File: config.mk
export PLATFORM = asap7
export DESIGN_NAME = btn_events
export DESIGN_NICKNAME = d
export VERILOG_FILES = /design/src/rtl/btn_events.sv
export SDC_FILE = /design/constraint.sdc
export NUM_CORES = 1
export LEC_CHECK = 0
export ABC_AREA = 1
export BUFFER_PORTS_ARGS = -buffer_cell BUFx4_ASAP7_75t_R
export CAP_MARGIN = 25
export CORE_MARGIN = 0.5
export CORE_UTILIZATION = 30
export CORNER = BC
export DETAILED_ROUTE_END_ITERATION = 16
export SYNTH_ARGS = -nofsm -noshare
export SYNTH_HDL_FRONTEND = slang
export SYNTH_SLANG_ARGS = --single-unit
File: constraint.sdc
# times in ps, capacitances in fF
create_clock -name clk -period 320 [get_ports clk]
set_input_delay 16 -clock clk [delete_from_list [all_inputs] [get_ports clk]]
set_output_delay 16 -clock clk [all_outputs]
set_load 5 [all_outputs]
File: src/rtl/btn_events.sv
// btn_events: converts debounced button levels into PRESS/RELEASE/LONG/REPEAT
// events. Events are arbitrated round-robin into a small FIFO that is read
// through a valid/ready port. A sticky overflow flag records dropped events.
module btn_events #(
  parameter int N            = 4,
  parameter int TICK_DIV     = 1000,
  parameter int LONG_TICKS   = 500,
  parameter int REPEAT_TICKS = 100,
  parameter int FIFO_DEPTH   = 4,
  localparam int IDW = (N > 1) ? $clog2(N) : 1
) (
  input  logic           clk,
  input  logic           rst,
  input  logic [N-1:0]   btn,
  output logic           ev_valid,
  input  logic           ev_ready,
  output logic [IDW-1:0] ev_id,
  output logic [1:0]     ev_kind,
  output logic           overflow
);

  localparam int TW   = $clog2(TICK_DIV);
  localparam int HMAX = (LONG_TICKS > REPEAT_TICKS) ? LONG_TICKS : REPEAT_TICKS;
  localparam int HCW  = (HMAX > 1) ? $clog2(HMAX) : 1;
  localparam int PW   = $clog2(FIFO_DEPTH);
  localparam int CW   = PW + 1;

  localparam logic [1:0] K_PRESS   = 2'd0;
  localparam logic [1:0] K_RELEASE = 2'd1;
  localparam logic [1:0] K_LONG    = 2'd2;
  localparam logic [1:0] K_REPEAT  = 2'd3;

  typedef enum logic [1:0] {IDLE, DOWN, HELD} state_e;

  logic [N-1:0]   btn_q;
  logic [N-1:0]   rise;
  logic [N-1:0]   fall;
  logic [TW-1:0]  pre_cnt;
  logic           tick;
  state_e         state_q [N];
  state_e         state_d [N];
  logic [HCW-1:0] hc_q [N];
  logic [HCW-1:0] hc_d [N];
  logic [N-1:0]   req;
  logic [1:0]     req_kind [N];
  logic [N-1:0]   pend_v;
  logic [1:0]     pend_k [N];
  logic [IDW-1:0] last_grant;
  logic [N-1:0]   gnt;
  logic           push;
  logic [IDW-1:0] gnt_id;
  logic [1:0]     gnt_kind;
  logic [IDW-1:0] arb_idx;
  logic           pop;
  logic           push_ok;
  logic           drop;
  logic [IDW-1:0] fifo_id [FIFO_DEPTH];
  logic [1:0]     fifo_kind [FIFO_DEPTH];
  logic [PW-1:0]  rd_ptr;
  logic [PW-1:0]  wr_ptr;
  logic [CW-1:0]  count;

  assign rise = btn & ~btn_q;
  assign fall = ~btn & btn_q;
  assign tick = (pre_cnt == TW'(TICK_DIV - 1));

  // Previous button levels for edge detection; cleared so a held button re-presses after reset.
  always_ff @(posedge clk) begin
    if (rst) btn_q <= '0;
    else     btn_q <= btn;
  end

  // Shared free-running prescaler producing one tick every TICK_DIV cycles.
  always_ff @(posedge clk) begin
    if (rst)       pre_cnt <= '0;
    else if (tick) pre_cnt <= '0;
    else           pre_cnt <= pre_cnt + 1'b1;
  end

  // Per-button state and hold-counter registers.
  always_ff @(posedge clk) begin
    for (int i = 0; i < N; i++) begin
      if (rst) begin
        state_q[i] <= IDLE;
        hc_q[i]    <= '0;
      end else begin
        state_q[i] <= state_d[i];
        hc_q[i]    <= hc_d[i];
      end
    end
  end

  // Per-button next state and event requests; a release wins over a tick in the same cycle.
  always_comb begin
    for (int i = 0; i < N; i++) begin
      state_d[i]  = state_q[i];
      hc_d[i]     = hc_q[i];
      req[i]      = 1'b0;
      req_kind[i] = K_PRESS;
      case (state_q[i])
        IDLE: begin
          if (rise[i]) begin
            state_d[i]  = DOWN;
            hc_d[i]     = '0;
            req[i]      = 1'b1;
            req_kind[i] = K_PRESS;
          end
        end
        DOWN: begin
          if (fall[i]) begin
            state_d[i]  = IDLE;
            req[i]      = 1'b1;
            req_kind[i] = K_RELEASE;
          end else if (tick) begin
            if (hc_q[i] == HCW'(LONG_TICKS - 1)) begin
              state_d[i]  = HELD;
              hc_d[i]     = '0;
              req[i]      = 1'b1;
              req_kind[i] = K_LONG;
            end else begin
              hc_d[i] = hc_q[i] + 1'b1;
            end
          end
        end
        HELD: begin
          if (fall[i]) begin
            state_d[i]  = IDLE;
            req[i]      = 1'b1;
            req_kind[i] = K_RELEASE;
          end else if (tick) begin
            if (hc_q[i] == HCW'(REPEAT_TICKS - 1)) begin
              hc_d[i]     = '0;
              req[i]      = 1'b1;
              req_kind[i] = K_REPEAT;
            end else begin
              hc_d[i] = hc_q[i] + 1'b1;
            end
          end
        end
        default: state_d[i] = IDLE;
      endcase
    end
  end

  assign pop     = ev_valid & ev_ready;
  assign push_ok = (count < CW'(FIFO_DEPTH)) || pop;
  assign drop    = |(req & pend_v & ~gnt);

  // Round-robin arbiter: first valid pending slot after the last granted button.
  always_comb begin
    gnt      = '0;
    push     = 1'b0;
    gnt_id   = '0;
    gnt_kind = K_PRESS;
    arb_idx  = '0;
    if (push_ok) begin
      for (int off = 0; off < N; off++) begin
        arb_idx = IDW'((int'(last_grant) + 1 + off) % N);
        if (!push && pend_v[arb_idx]) begin
          push         = 1'b1;
          gnt[arb_idx] = 1'b1;
          gnt_id       = arb_idx;
          gnt_kind     = pend_k[arb_idx];
        end
      end
    end
  end

  // Pending slots load when free or being granted; otherwise the request is lost and flagged.
  always_ff @(posedge clk) begin
    if (rst) begin
      pend_v   <= '0;
      overflow <= 1'b0;
      for (int i = 0; i < N; i++) pend_k[i] <= K_PRESS;
    end else begin
      for (int i = 0; i < N; i++) begin
        if (req[i] && (!pend_v[i] || gnt[i])) begin
          pend_v[i] <= 1'b1;
          pend_k[i] <= req_kind[i];
        end else if (gnt[i]) begin
          pend_v[i] <= 1'b0;
        end
      end
      if (drop) overflow <= 1'b1;
    end
  end

  // Remember the last granted button so the search rotates; reset favours button 0.
  always_ff @(posedge clk) begin
    if (rst)       last_grant <= IDW'(N - 1);
    else if (push) last_grant <= gnt_id;
  end

  // Event FIFO; when full, a simultaneous pop frees the slot the push overwrites.
  always_ff @(posedge clk) begin
    if (rst) begin
      rd_ptr <= '0;
      wr_ptr <= '0;
      count  <= '0;
      for (int i = 0; i < FIFO_DEPTH; i++) begin
        fifo_id[i]   <= '0;
        fifo_kind[i] <= K_PRESS;
      end
    end else begin
      if (push) begin
        fifo_id[wr_ptr]   <= gnt_id;
        fifo_kind[wr_ptr] <= gnt_kind;
        wr_ptr            <= wr_ptr + 1'b1;
      end
      if (pop) rd_ptr <= rd_ptr + 1'b1;
      count <= count + {{(CW-1){1'b0}}, push} - {{(CW-1){1'b0}}, pop};
    end
  end

  assign ev_valid = (count != '0);
  assign ev_id    = fifo_id[rd_ptr];
  assign ev_kind  = fifo_kind[rd_ptr];

endmodule

==> summary.txt, run 1 <==
Status
  • Status: finished, final reports clean

Placement
  • Dpl hpwl: roughly 1.1 mm
  • Routability cong.: 0.5641
  • Placed Cells: between 800 and 900
  • DP Area: slightly above 90 um2
  • Place WS: approximately 26 ps
  • Port bufs: 12

Yosys
  • Sequential fraction of the synthesis area: about a third
  • Mapped Nets: 764
  • Synth unique cells: between 40 and 50
  • Ranking of synthesized cells by area: DFFHQNx1 32%, NOR2x1 8.6%, NAND2x1 7.9%
  • Most frequent cell after synthesis: INVx1
  • Asr flop ratio synth: 0%
  • Post-Synthesis Cells: 756
  • Predominant post-synthesis flop cell: DFFHQNx1
  • Yosys top cell by area: DFFHQNx1
  • Syn_area_per_cell: approximately 0.12 um2
  • Synth top cells by count: 112 x INVx1, 98 x DFFHQNx1, 87 x NOR2x1
  • Ys Warns: 1
  • Mapped cell area: approximately 90 um2
  • Yosys top cell area share: 32.12%
  • FF+latch count, synth: 98

Die
  • Die height: 18.22 um
  • # IOs: 13
  • Initial core utilization: a little under a third
  • Die area: between 300 and 400 um2
  • Site row count: between 60 and 70
  • Core ar.: approximately 300 um2
  • Die Width: around 18 um

Global route
  • Largest net degree at the start of global routing: 32
  • Grt total ovfl: 0
  • Gr usage total: about 5.6%
  • Vias in the first global route: ~5.5k
  • Global-route wire length before repair: about 2.4 mm

Timing
  • Slew margin rel.: between 70 and 80%
  • Unrepaired setup endpoints after global routing: no
  • Clock Skew: approximately 4.3 ps
  • Final WS setup: 26.38 ps
  • Final Max Tran Viols: 0
  • Max frequency: between 3 and 4 GHz
  • Slew @ Worst Pin: 92.85 ps
  • TNS Setup: 0 ps
  • Worst hold margin: 6.335 ps
  • Crit share post-route: 91.76%
  • Fin crit period: approximately 290 ps
  • Final Hold Fails: 0
  • Final setup fails: 0

Clock network
  • Clock Sinks: 98
  • CTS Buf Count: 9
  • Root Buffer: BUFx4
  • TritonCTS clock tree: done
  • H-tree levels: 3
  • Longest Clk Path Bufs: 2
  • Resize count post-CTS: 0
  • Reg clk slew, reported paths: 23 ps
  • Clock Latency Late Sink: 51 ps

Cells and area
  • Nets: between 700 and 800
  • Share of layout cells above drive strength 1: a little over a fifth
  • Final instance area: 96.61 um2
  • Number of diodes: 0
  • Post-Layout Cell Count: between 900 and 1k
  • Post-layout util: 33.07%
  • P&R area growth vs syn: 8.569%

Route
  • Vias per cell: between 6 and 7
  • Iteration-0 DRC Markers: 82
  • Residual DRC: 0
  • Via count: between 5k and 6k
  • WL final: between 1 and 1.5 mm
  • Routed wire per std cell: around 1.5 um
  • Drt pass-1 iters: 4
  • DRT antenna net count: 0

Worst setup path
  • Critical Path RT: approximately 360 ps
  • Critical Path Source Type: flop
  • Crit. End Element: flop
  • R2r setup slk: around 26 ps
  • CP arrival: about 330 ps
  • Max FO, Critical Path: 12
  • Critical path class: flop to flop

Power and ir drop
  • Power Density: just under 20000 nW/um2
  • Max IR drop VDD: ~4.6 mV
  • P_leak: just over 60 nW
  • Total chip power: 1.873 mW

Hold path
  • Tightest Hold Check Type: primary input to flop

Job
  • Max-capacitance violation count: 0
-- where the power goes --
| group | switching, mW | leakage (nW) | internal, mW |
|---|---|---|---|
| Combinational | 0.562 | 42.2 | 0.321 |
| Sequential | 0.0585 | 16.0 | 0.543 |
| Clock | 0.160 | 2.46 | 0.228 |
-- metal layers --
layer | share of wire (%) | track usage, % | routed length, um | vias up
M7 | 0 | 0 | 0 | -
M6 | 0 | 0 | 0 | 0
M5 | 2.1 | 1.690 | 30 | 0
M4 | 3.3 | 1.161 | 46 | 27
M3 | 50 | 11.52 | 703 | 118
M2 | 45 | 12.64 | 629 | 2985
M1 | - | - | - | 2500
-- cell type report --
type / instances / area (um2)
Fill cell: 1381 / 195.5
Timing Repair Buffer: 31 / 2.931
Inverter: 117 / 5.249
Multi-Input combinational cell: 524 / 53.45
Tap cell: 126 / 3.674
Clock buffer: 16 / 2.726
Sequential cell: 98 / 28.58
-- placed cells by master (no fill, tap or decap), drive strengths merged, types with 2 or more instances in the layout --
cell	count
DFFHQN	98
AND3	47
AOI22	4
OAI22	4
AOI21	25
OA211	3
AO21	74
XNOR2	2
OA21	27
OR3	2
NOR2	95
OR2	8
OAI21	38
NAND3	16
XOR2	7
NAND2	99
OR5	5
INV	117
OR4	5
NOR3	8
BUF	47
AND5	3
AND4	7
AND2	40
-- cell families after synthesis --
| family | after synthesis | synth area share, % |
|---|---|---|
| compound gates | 178 | 20.86 |
| fa+ha+maj | 2 | 0.3769 |
| flops | 98 | 32.12 |
| xor+xnor | 9 | 1.639 |
| simple gates | 335 | 37.19 |
| buf+inv | 134 | 7.816 |
-- flip-flops by register name (all words and copies together), names as in the netlist, named ones only --
signal      flops
hc_q           36
pre_cnt        10
fifo_id         8
fifo_kind       8
pend_k          8
state_q         8
btn_q           4
pend_v          4
count           3
last_grant      2
rd_ptr          2
wr_ptr          2
overflow        1
-- repair_timing --
action / 4_1_cts / 5_1_grt
hold endpoints to repair: 6 / 2
setup buffers: 0 / 0
hold buffers: 8 / 1
-- critical path, cell delays in order (launching register included) --
cell and delay, ps:
DFFHQNx1 64, INVx3 27, NOR2x2 20, NAND2x2 10
NAND2x2 11, NOR2x2 13, NAND2x2 13, NOR2x2 10
NAND2x2 9, NAND2x2 18, NOR2x2 13, NOR2x1 10
AO21x1 19, BUFx3 23, OAI21x1 14
-- path summary, 6_finish.rpt --
kind,startpoint,end,cells past startpoint
worst max-delay path,last_grant[1],fifo_id[3][0],14
worst min-delay path,btn[2],btn_q[2],5
worst max register to register,last_grant[1],fifo_id[3][0],14
worst min register to register,fifo_id[2][0],fifo_id[2][0],1
(Power assumes the default switching activity.)
==> run 2, diff against run 1 <==
==> constraint.sdc (replaced) <==
# times in ps, capacitances in fF
create_clock -name clk -period 320 [get_ports clk]
set_input_delay 32 -clock clk [delete_from_list [all_inputs] [get_ports clk]]
set_output_delay 32 -clock clk [all_outputs]
set_load 5 [all_outputs]
==> summary.txt, run 2 (same netlist as run 1, synthesis figures left out) <==
Cells and area
  • Most frequent cells in the layout: 112 x INVx1, 98 x DFFHQNx1, 87 x NOR2x1
  • Max reg flops: 36
  • Number of diodes: 0
  • Nets: between 700 and 800
  • Biggest regs: hc_q (36), pre_cnt (10)
  • Share of layout cells above drive strength 1: a little over a fifth
  • Fill cells: 1378
  • Post-Layout Cell Count: a little over 900
  • Commonest non-fill, non-tap cell in the layout: INVx1
  • P&R area growth vs syn: 8.668%
  • Largest register by flop count: hc_q

Route
  • Routed wire per std cell: 1.525 um
  • M3 routed wirelength: between 600 and 700 um
  • Top sig layer: M5
  • Drt pass-1 iters: 3
  • WL final: 1.383 mm
  • WL M4: between 40 and 50 um
  • Vias per cell: approximately 6.3
  • DRT antenna net count: 0
  • Via count: approximately 5.7k
  • Residual DRC: 0
  • WL M2: 615 um
  • Iteration-0 DRC Markers: 75

Die
  • Die height: ~18 um
  • # IOs: 13
  • Site row count: 63
  • Initial core utilization: approximately 30%
  • Die Width: around 18 um
  • Die area: roughly 330 um2
  • Core ar.: between 200 and 300 um2

Worst setup path
  • Slowest stage delay, CP: between 60 and 70 ps
  • R2r setup slk: 29 ps
  • Critical path's top delay family: simple AND/OR/NAND/NOR gates
  • Critical Path Source Type: flop
  • Critical Path RT: roughly 360 ps
  • CP arrival: approximately 330 ps
  • Critical path class: flop to flop
  • RR Endpoint: fifo_id[3][1]
  • Worst Path Buf+Inv: 2
  • Slowest stage cell on the critical path: DFFHQNx1
  • Max FO, Critical Path: 12
  • Most used cell, CP: NAND2x2
  • RR Startpoint: last_grant[1]
  • Worst path cell trace: INVx3, NOR2x2, NAND2x2, NAND2x2, NOR2x2, NAND2x2, NOR2x2, NAND2x2, NAND2x2, NOR2x2, NOR2x1, AO21x1, BUFx3, OAI21x1
  • Cells on worst reg2reg path: 14
  • Crit. End Element: flop

Status
  • Status: finished, final reports clean

Placement
  • Dpl hpwl: 1.090 mm
  • Port bufs: 12
  • Routability cong.: 0.5413
  • Placed Cells: 887

Global route
  • Vias in the first global route: around 5.3k
  • Global-route wire length before repair: ~2.3 mm
  • Gr usage total: under 10%
  • Grt total ovfl: 0
  • Largest net degree at the start of global routing: 33

Hold path
  • Hold Crit Depth: 3
  • Tightest Hold Check Type: primary input to flop
  • Hold endpoint: btn_q[3]
  • Hold_sp: btn[3]

Clock network
  • Post-CTS Hold Buffers: 4
  • Reg clk slew, reported paths: around 23 ps
  • CTS Buf Count: 9
  • Clock Latency Late Sink: 51 ps
  • Clock Sinks: a little under 100
  • Longest Clk Path Bufs: 2
  • Setup bufs post-CTS: 0
  • Resize count post-CTS: 0
  • TritonCTS clock tree: done
  • H-tree levels: 3
  • Root Buffer: BUFx4

Timing
  • Crit share post-route: roughly 90%
  • Fin crit period: 291.4 ps
  • Clock Skew: approximately 4.8 ps
  • Slew @ Worst Pin: between 90 and 100 ps
  • TNS Setup: 0 ps
  • Max frequency: approximately 3.4 GHz
  • Final Max Tran Viols: 0
  • Slew margin rel.: 71.47%
  • Final Hold Fails: 0
  • Final setup fails: 0
  • Unrepaired setup endpoints after global routing: no

Power and ir drop
  • P_leak: roughly 60 nW
  • Power Density: 19440 nW/um2
  • Max IR drop VDD: approximately 4.1 mV

Job
  • Max-capacitance violation count: 0
==> run 2: metal layers <==
| metal | up-vias | global-route usage [%] |
|---|---|---|
| M1 | 2489 | - |
| M2 | 3079 | 12.66 |
| M3 | 113 | 10.96 |
| M4 | 23 | 1.101 |
| M5 | 0 | 1.290 |
| M6 | 0 | 0 |
| M7 | - | 0 |
==> run 2: worst register-to-register path, stage delays in order, from the launching register on <==
cell	delay (ps)
DFFHQNx1	64
INVx3	28
NOR2x2	23
NAND2x2	10
NAND2x2	11
NOR2x2	13
NAND2x2	13
NOR2x2	10
NAND2x2	10
NAND2x2	18
NOR2x2	15
NOR2x1	11
AO21x1	19
BUFx3	24
OAI21x1	15
==> run 2: metrics by stage <==
stage	hold slack, ps	setup slack, ps	total power [mW]	utilization (%)	area, um2
CTS	9.131	29.99	1.894	33.10	96.69
floorplan	33.38	61.41	1.417	-	88.98
global route	8.230	16.04	1.946	33.10	96.69
detailed placement	35.00	26.26	1.507	31.92	93.22
finish	11.50	28.62	1.880	33.10	96.69
global placement	35.15	27.39	1.507	31.92	93.22
==> run 2: final cells by class <==
| type | instances | area, um2 | share of cell area (%) |
|---|---|---|---|
| Tap cell | 126 | 3.674 | 3.800 |
| Timing Repair Buffer | 26 | 2.566 | 2.654 |
| Sequential cell | 98 | 28.58 | 29.55 |
| Inverter | 117 | 5.249 | 5.428 |
| Multi-Input combinational cell | 524 | 53.45 | 55.28 |
| Clock inverter | 3 | 0.7144 | 0.7388 |
| Clock buffer | 13 | 2.464 | 2.548 |
==> run 2: worst max path at each step <==
stage | startpoint | end | slack (ps) | cells past startpoint
4_1_cts | last_grant[1] | fifo_id[3][0] | 30 | 14
2_1_floorplan | last_grant[0] | wr_ptr[1] | 61 | 12
5_1_grt | last_grant[1] | fifo_id[3][0] | 16 | 14
6_report | last_grant[1] | fifo_id[3][1] | 29 | 14
3_3_place_gp | last_grant[1] | fifo_kind[3][0] | 27 | 15
3_5_place_dp | last_grant[1] | fifo_kind[3][0] | 26 | 15
==> run 2: power by group <==
part,switching (mW),total (mW),internal (mW)
Combinational,0.560,0.883,0.322
Sequential,0.0593,0.602,0.543
Clock,0.175,0.395,0.221
Total,0.795,1.88,1.09
==> run 3, diff against run 2 <==
ABC_AREA = unset   (was 1)
==> summary.txt, run 3 <==
Route
  • Iteration-0 DRC Markers: around 190
  • Via count: 5406
  • M3 routed wirelength: about 620 um
  • Routed wire per std cell: 1.675 um
  • DRT antenna net count: 0
  • Residual DRC: 0
  • Drt pass-1 iters: 3
  • WL final: approximately 1.3 mm
  • WL M4: about 55 um
  • Vias per cell: just under 7
  • WL M2: 610 um

Global route
  • Vias in the first global route: approximately 4.9k
  • Largest net degree at the start of global routing: 24
  • Gr usage total: around 5.4%
  • Global-route wire length before repair: roughly 2.2 mm
  • Grt total ovfl: 0

Power and ir drop
  • Power Density: 16100 nW/um2
  • P_leak: 55.23 nW
  • Max IR drop VDD: around 7.2 mV

Worst setup path
  • Cells on worst reg2reg path: 7
  • Max FO, Critical Path: 13
  • Critical Path RT: between 300 and 400 ps
  • Critical Path Source Type: flop
  • Crit. End Element: flop
  • Critical path class: flop to flop
  • CP arrival: about 300 ps

Die
  • Die Width: approximately 17 um
  • # IOs: 13
  • Initial core utilization: a little under a third
  • Die height: ~17 um
  • Die area: slightly above 300 um2
  • Core ar.: 265.1 um2
  • Site row count: 60

Hold path
  • Hold Crit Depth: 2
  • Tightest Hold Check Type: primary input to flop

Cells and area
  • Max reg flops: 36
  • Share of layout cells above drive strength 1: 32.83%
  • Final instance area: around 87 um2
  • Largest register by flop count: hc_q
  • Most frequent cells in the layout: 98 x DFFHQNx1, 60 x INVx1, 57 x NAND2x1
  • Multi-input logic area: ~47 um2
  • Nets: about 660
  • Biggest regs: hc_q (36), pre_cnt (10)
  • FF/Latch Area: roughly 29 um2
  • Fill cells: ~1.2k
  • P&R area growth vs syn: 7.630%
  • Number of diodes: 0
  • Commonest non-fill, non-tap cell in the layout: DFFHQNx1

Clock network
  • Post-CTS Hold Buffers: 4
  • Clock Sinks: 98
  • Reg clk slew, reported paths: 23 ps
  • Resize count post-CTS: 0
  • Root Buffer: BUFx4
  • Clock Latency Late Sink: between 50 and 60 ps
  • Longest Clk Path Bufs: 2
  • TritonCTS clock tree: done
  • H-tree levels: 3
  • CTS Buf Count: 9
  • Setup bufs post-CTS: 0

Yosys
  • Synth unique cells: 39
  • Ys Warns: 1
  • Synth top cells by count: 98 x DFFHQNx1, 60 x INVx1, 57 x NAND2x1
  • Mapped Nets: around 660
  • Syn_area_per_cell: roughly 0.12 um2
  • Asr flop ratio synth: 0%
  • Yosys top cell by area: DFFHQNx1
  • FF+latch count, synth: approximately 100
  • Predominant post-synthesis flop cell: DFFHQNx1
  • Yosys top cell area share: roughly a third
  • Post-Synthesis Cells: approximately 650
  • Sequential fraction of the synthesis area: 35.27%
  • Ranking of synthesized cells by area: DFFHQNx1 35%, NAND2x1 6.2%, OA211x2 5.8%
  • Most frequent cell after synthesis: DFFHQNx1
  • Mapped cell area: roughly 81 um2

Timing
  • Fin crit period: roughly 260 ps
  • Slew @ Worst Pin: ~120 ps
  • Clock Skew: between 4 and 5 ps
  • Unrepaired setup endpoints after global routing: no
  • TNS Setup: 0 ps
  • Final setup fails: 0
  • Max frequency: ~3.8 GHz
  • Final Hold Fails: 0
  • Crit share post-route: between 80 and 90%
  • Final Max Tran Viols: 0
  • Slew margin rel.: a little over three fifths

Placement
  • Dpl hpwl: 923.6 um
  • Routability cong.: 0.5329
  • DP Area: around 84 um2
  • Port bufs: 12

Status
  • Status: finished, final reports clean

Job
  • Max-capacitance violation count: 0
-- run 3: changes by cell type in the layout (fill, tap and decap cells not counted), moves of 15 or more --
cell / delta
AO21x1: -26
OA211x2: +37
OR3x1: +28
NAND3x1: -15
NOR2x1: -55
NAND2x1: -23
NAND2x2: -19
OAI21x1: -20
INVx1: -52
OR2x2: +17
-- run 3: routing by layer --
layer / global-route usage (%) / share of wire [%] / vias up
M7: 0 / 0 / -
M6: 0 / 0 / 0
M5: 1.296 / 1.5 / 2
M4: 1.371 / 4.2 / 16
M3: 10.07 / 48 / 149
M2: 13.55 / 47 / 2962
M1: - / - / 2277
-- run 3: cell families (layout without fill, tap and decap cells) --
family | Yosys count | count (layout) | synth area share (%)
buffers and inverters | 91 | 98 | 6.154
flip-flops | 98 | 98 | 35.27
AND/OR/NAND/NOR | 269 | 269 | 30.30
adder cells (fa/ha/maj) | 2 | 2 | 0.4139
AO/OA/AOI/OAI | 173 | 173 | 23.70
XOR/XNOR | 21 | 21 | 4.157
-- run 3: worst max-delay path, stage by stage, from the launching register on --
cell and delay (ps):
DFFHQNx1 49, OR3x1 40, OR3x2 32, BUFx3 23, AO211x2 28, OR5x1 38
XOR2x2 26, AND2x2 14
-- run 3: area by class of cell --
| cell class | instances | share of cell area [%] |
|---|---|---|
| clock inverter | 3 | 0.8527 |
| multi-input combinational | 465 | 54.42 |
| timing repair buffer | 22 | 2.341 |
| inverter | 60 | 3.010 |
| tap | 120 | 4.013 |
| sequential | 98 | 32.77 |
| clock buffer | 13 | 2.592 |
-- run 3: stage by stage --
stage	instances	setup WS [ps]	utilization (%)	power, mW	hold WS (ps)
finish	781	59.35	32.90	1.404	2.765
global route	781	50.53	32.90	1.449	0.6926
CTS	781	59.28	32.90	1.413	0.4635
detailed placement	761	56.48	31.66	1.045	44.61
global placement	761	59.31	31.66	1.045	44.13
floorplan	654	69.83	-	0.9954	34.15
-- run 3: final timing paths --
check,startpoint,to,slack [ps]
min,rst,pend_k[1][0],3
min reg2reg,hc_q[2][1],hc_q[2][1],44
max reg2reg,pre_cnt[0],hc_q[3][6],59
max,pre_cnt[0],hc_q[3][6],59
-- run 3: where the power goes --
part           internal, mW  switching, mW
combinational         0.229          0.219
sequential            0.529         0.0507
clock                 0.201          0.175
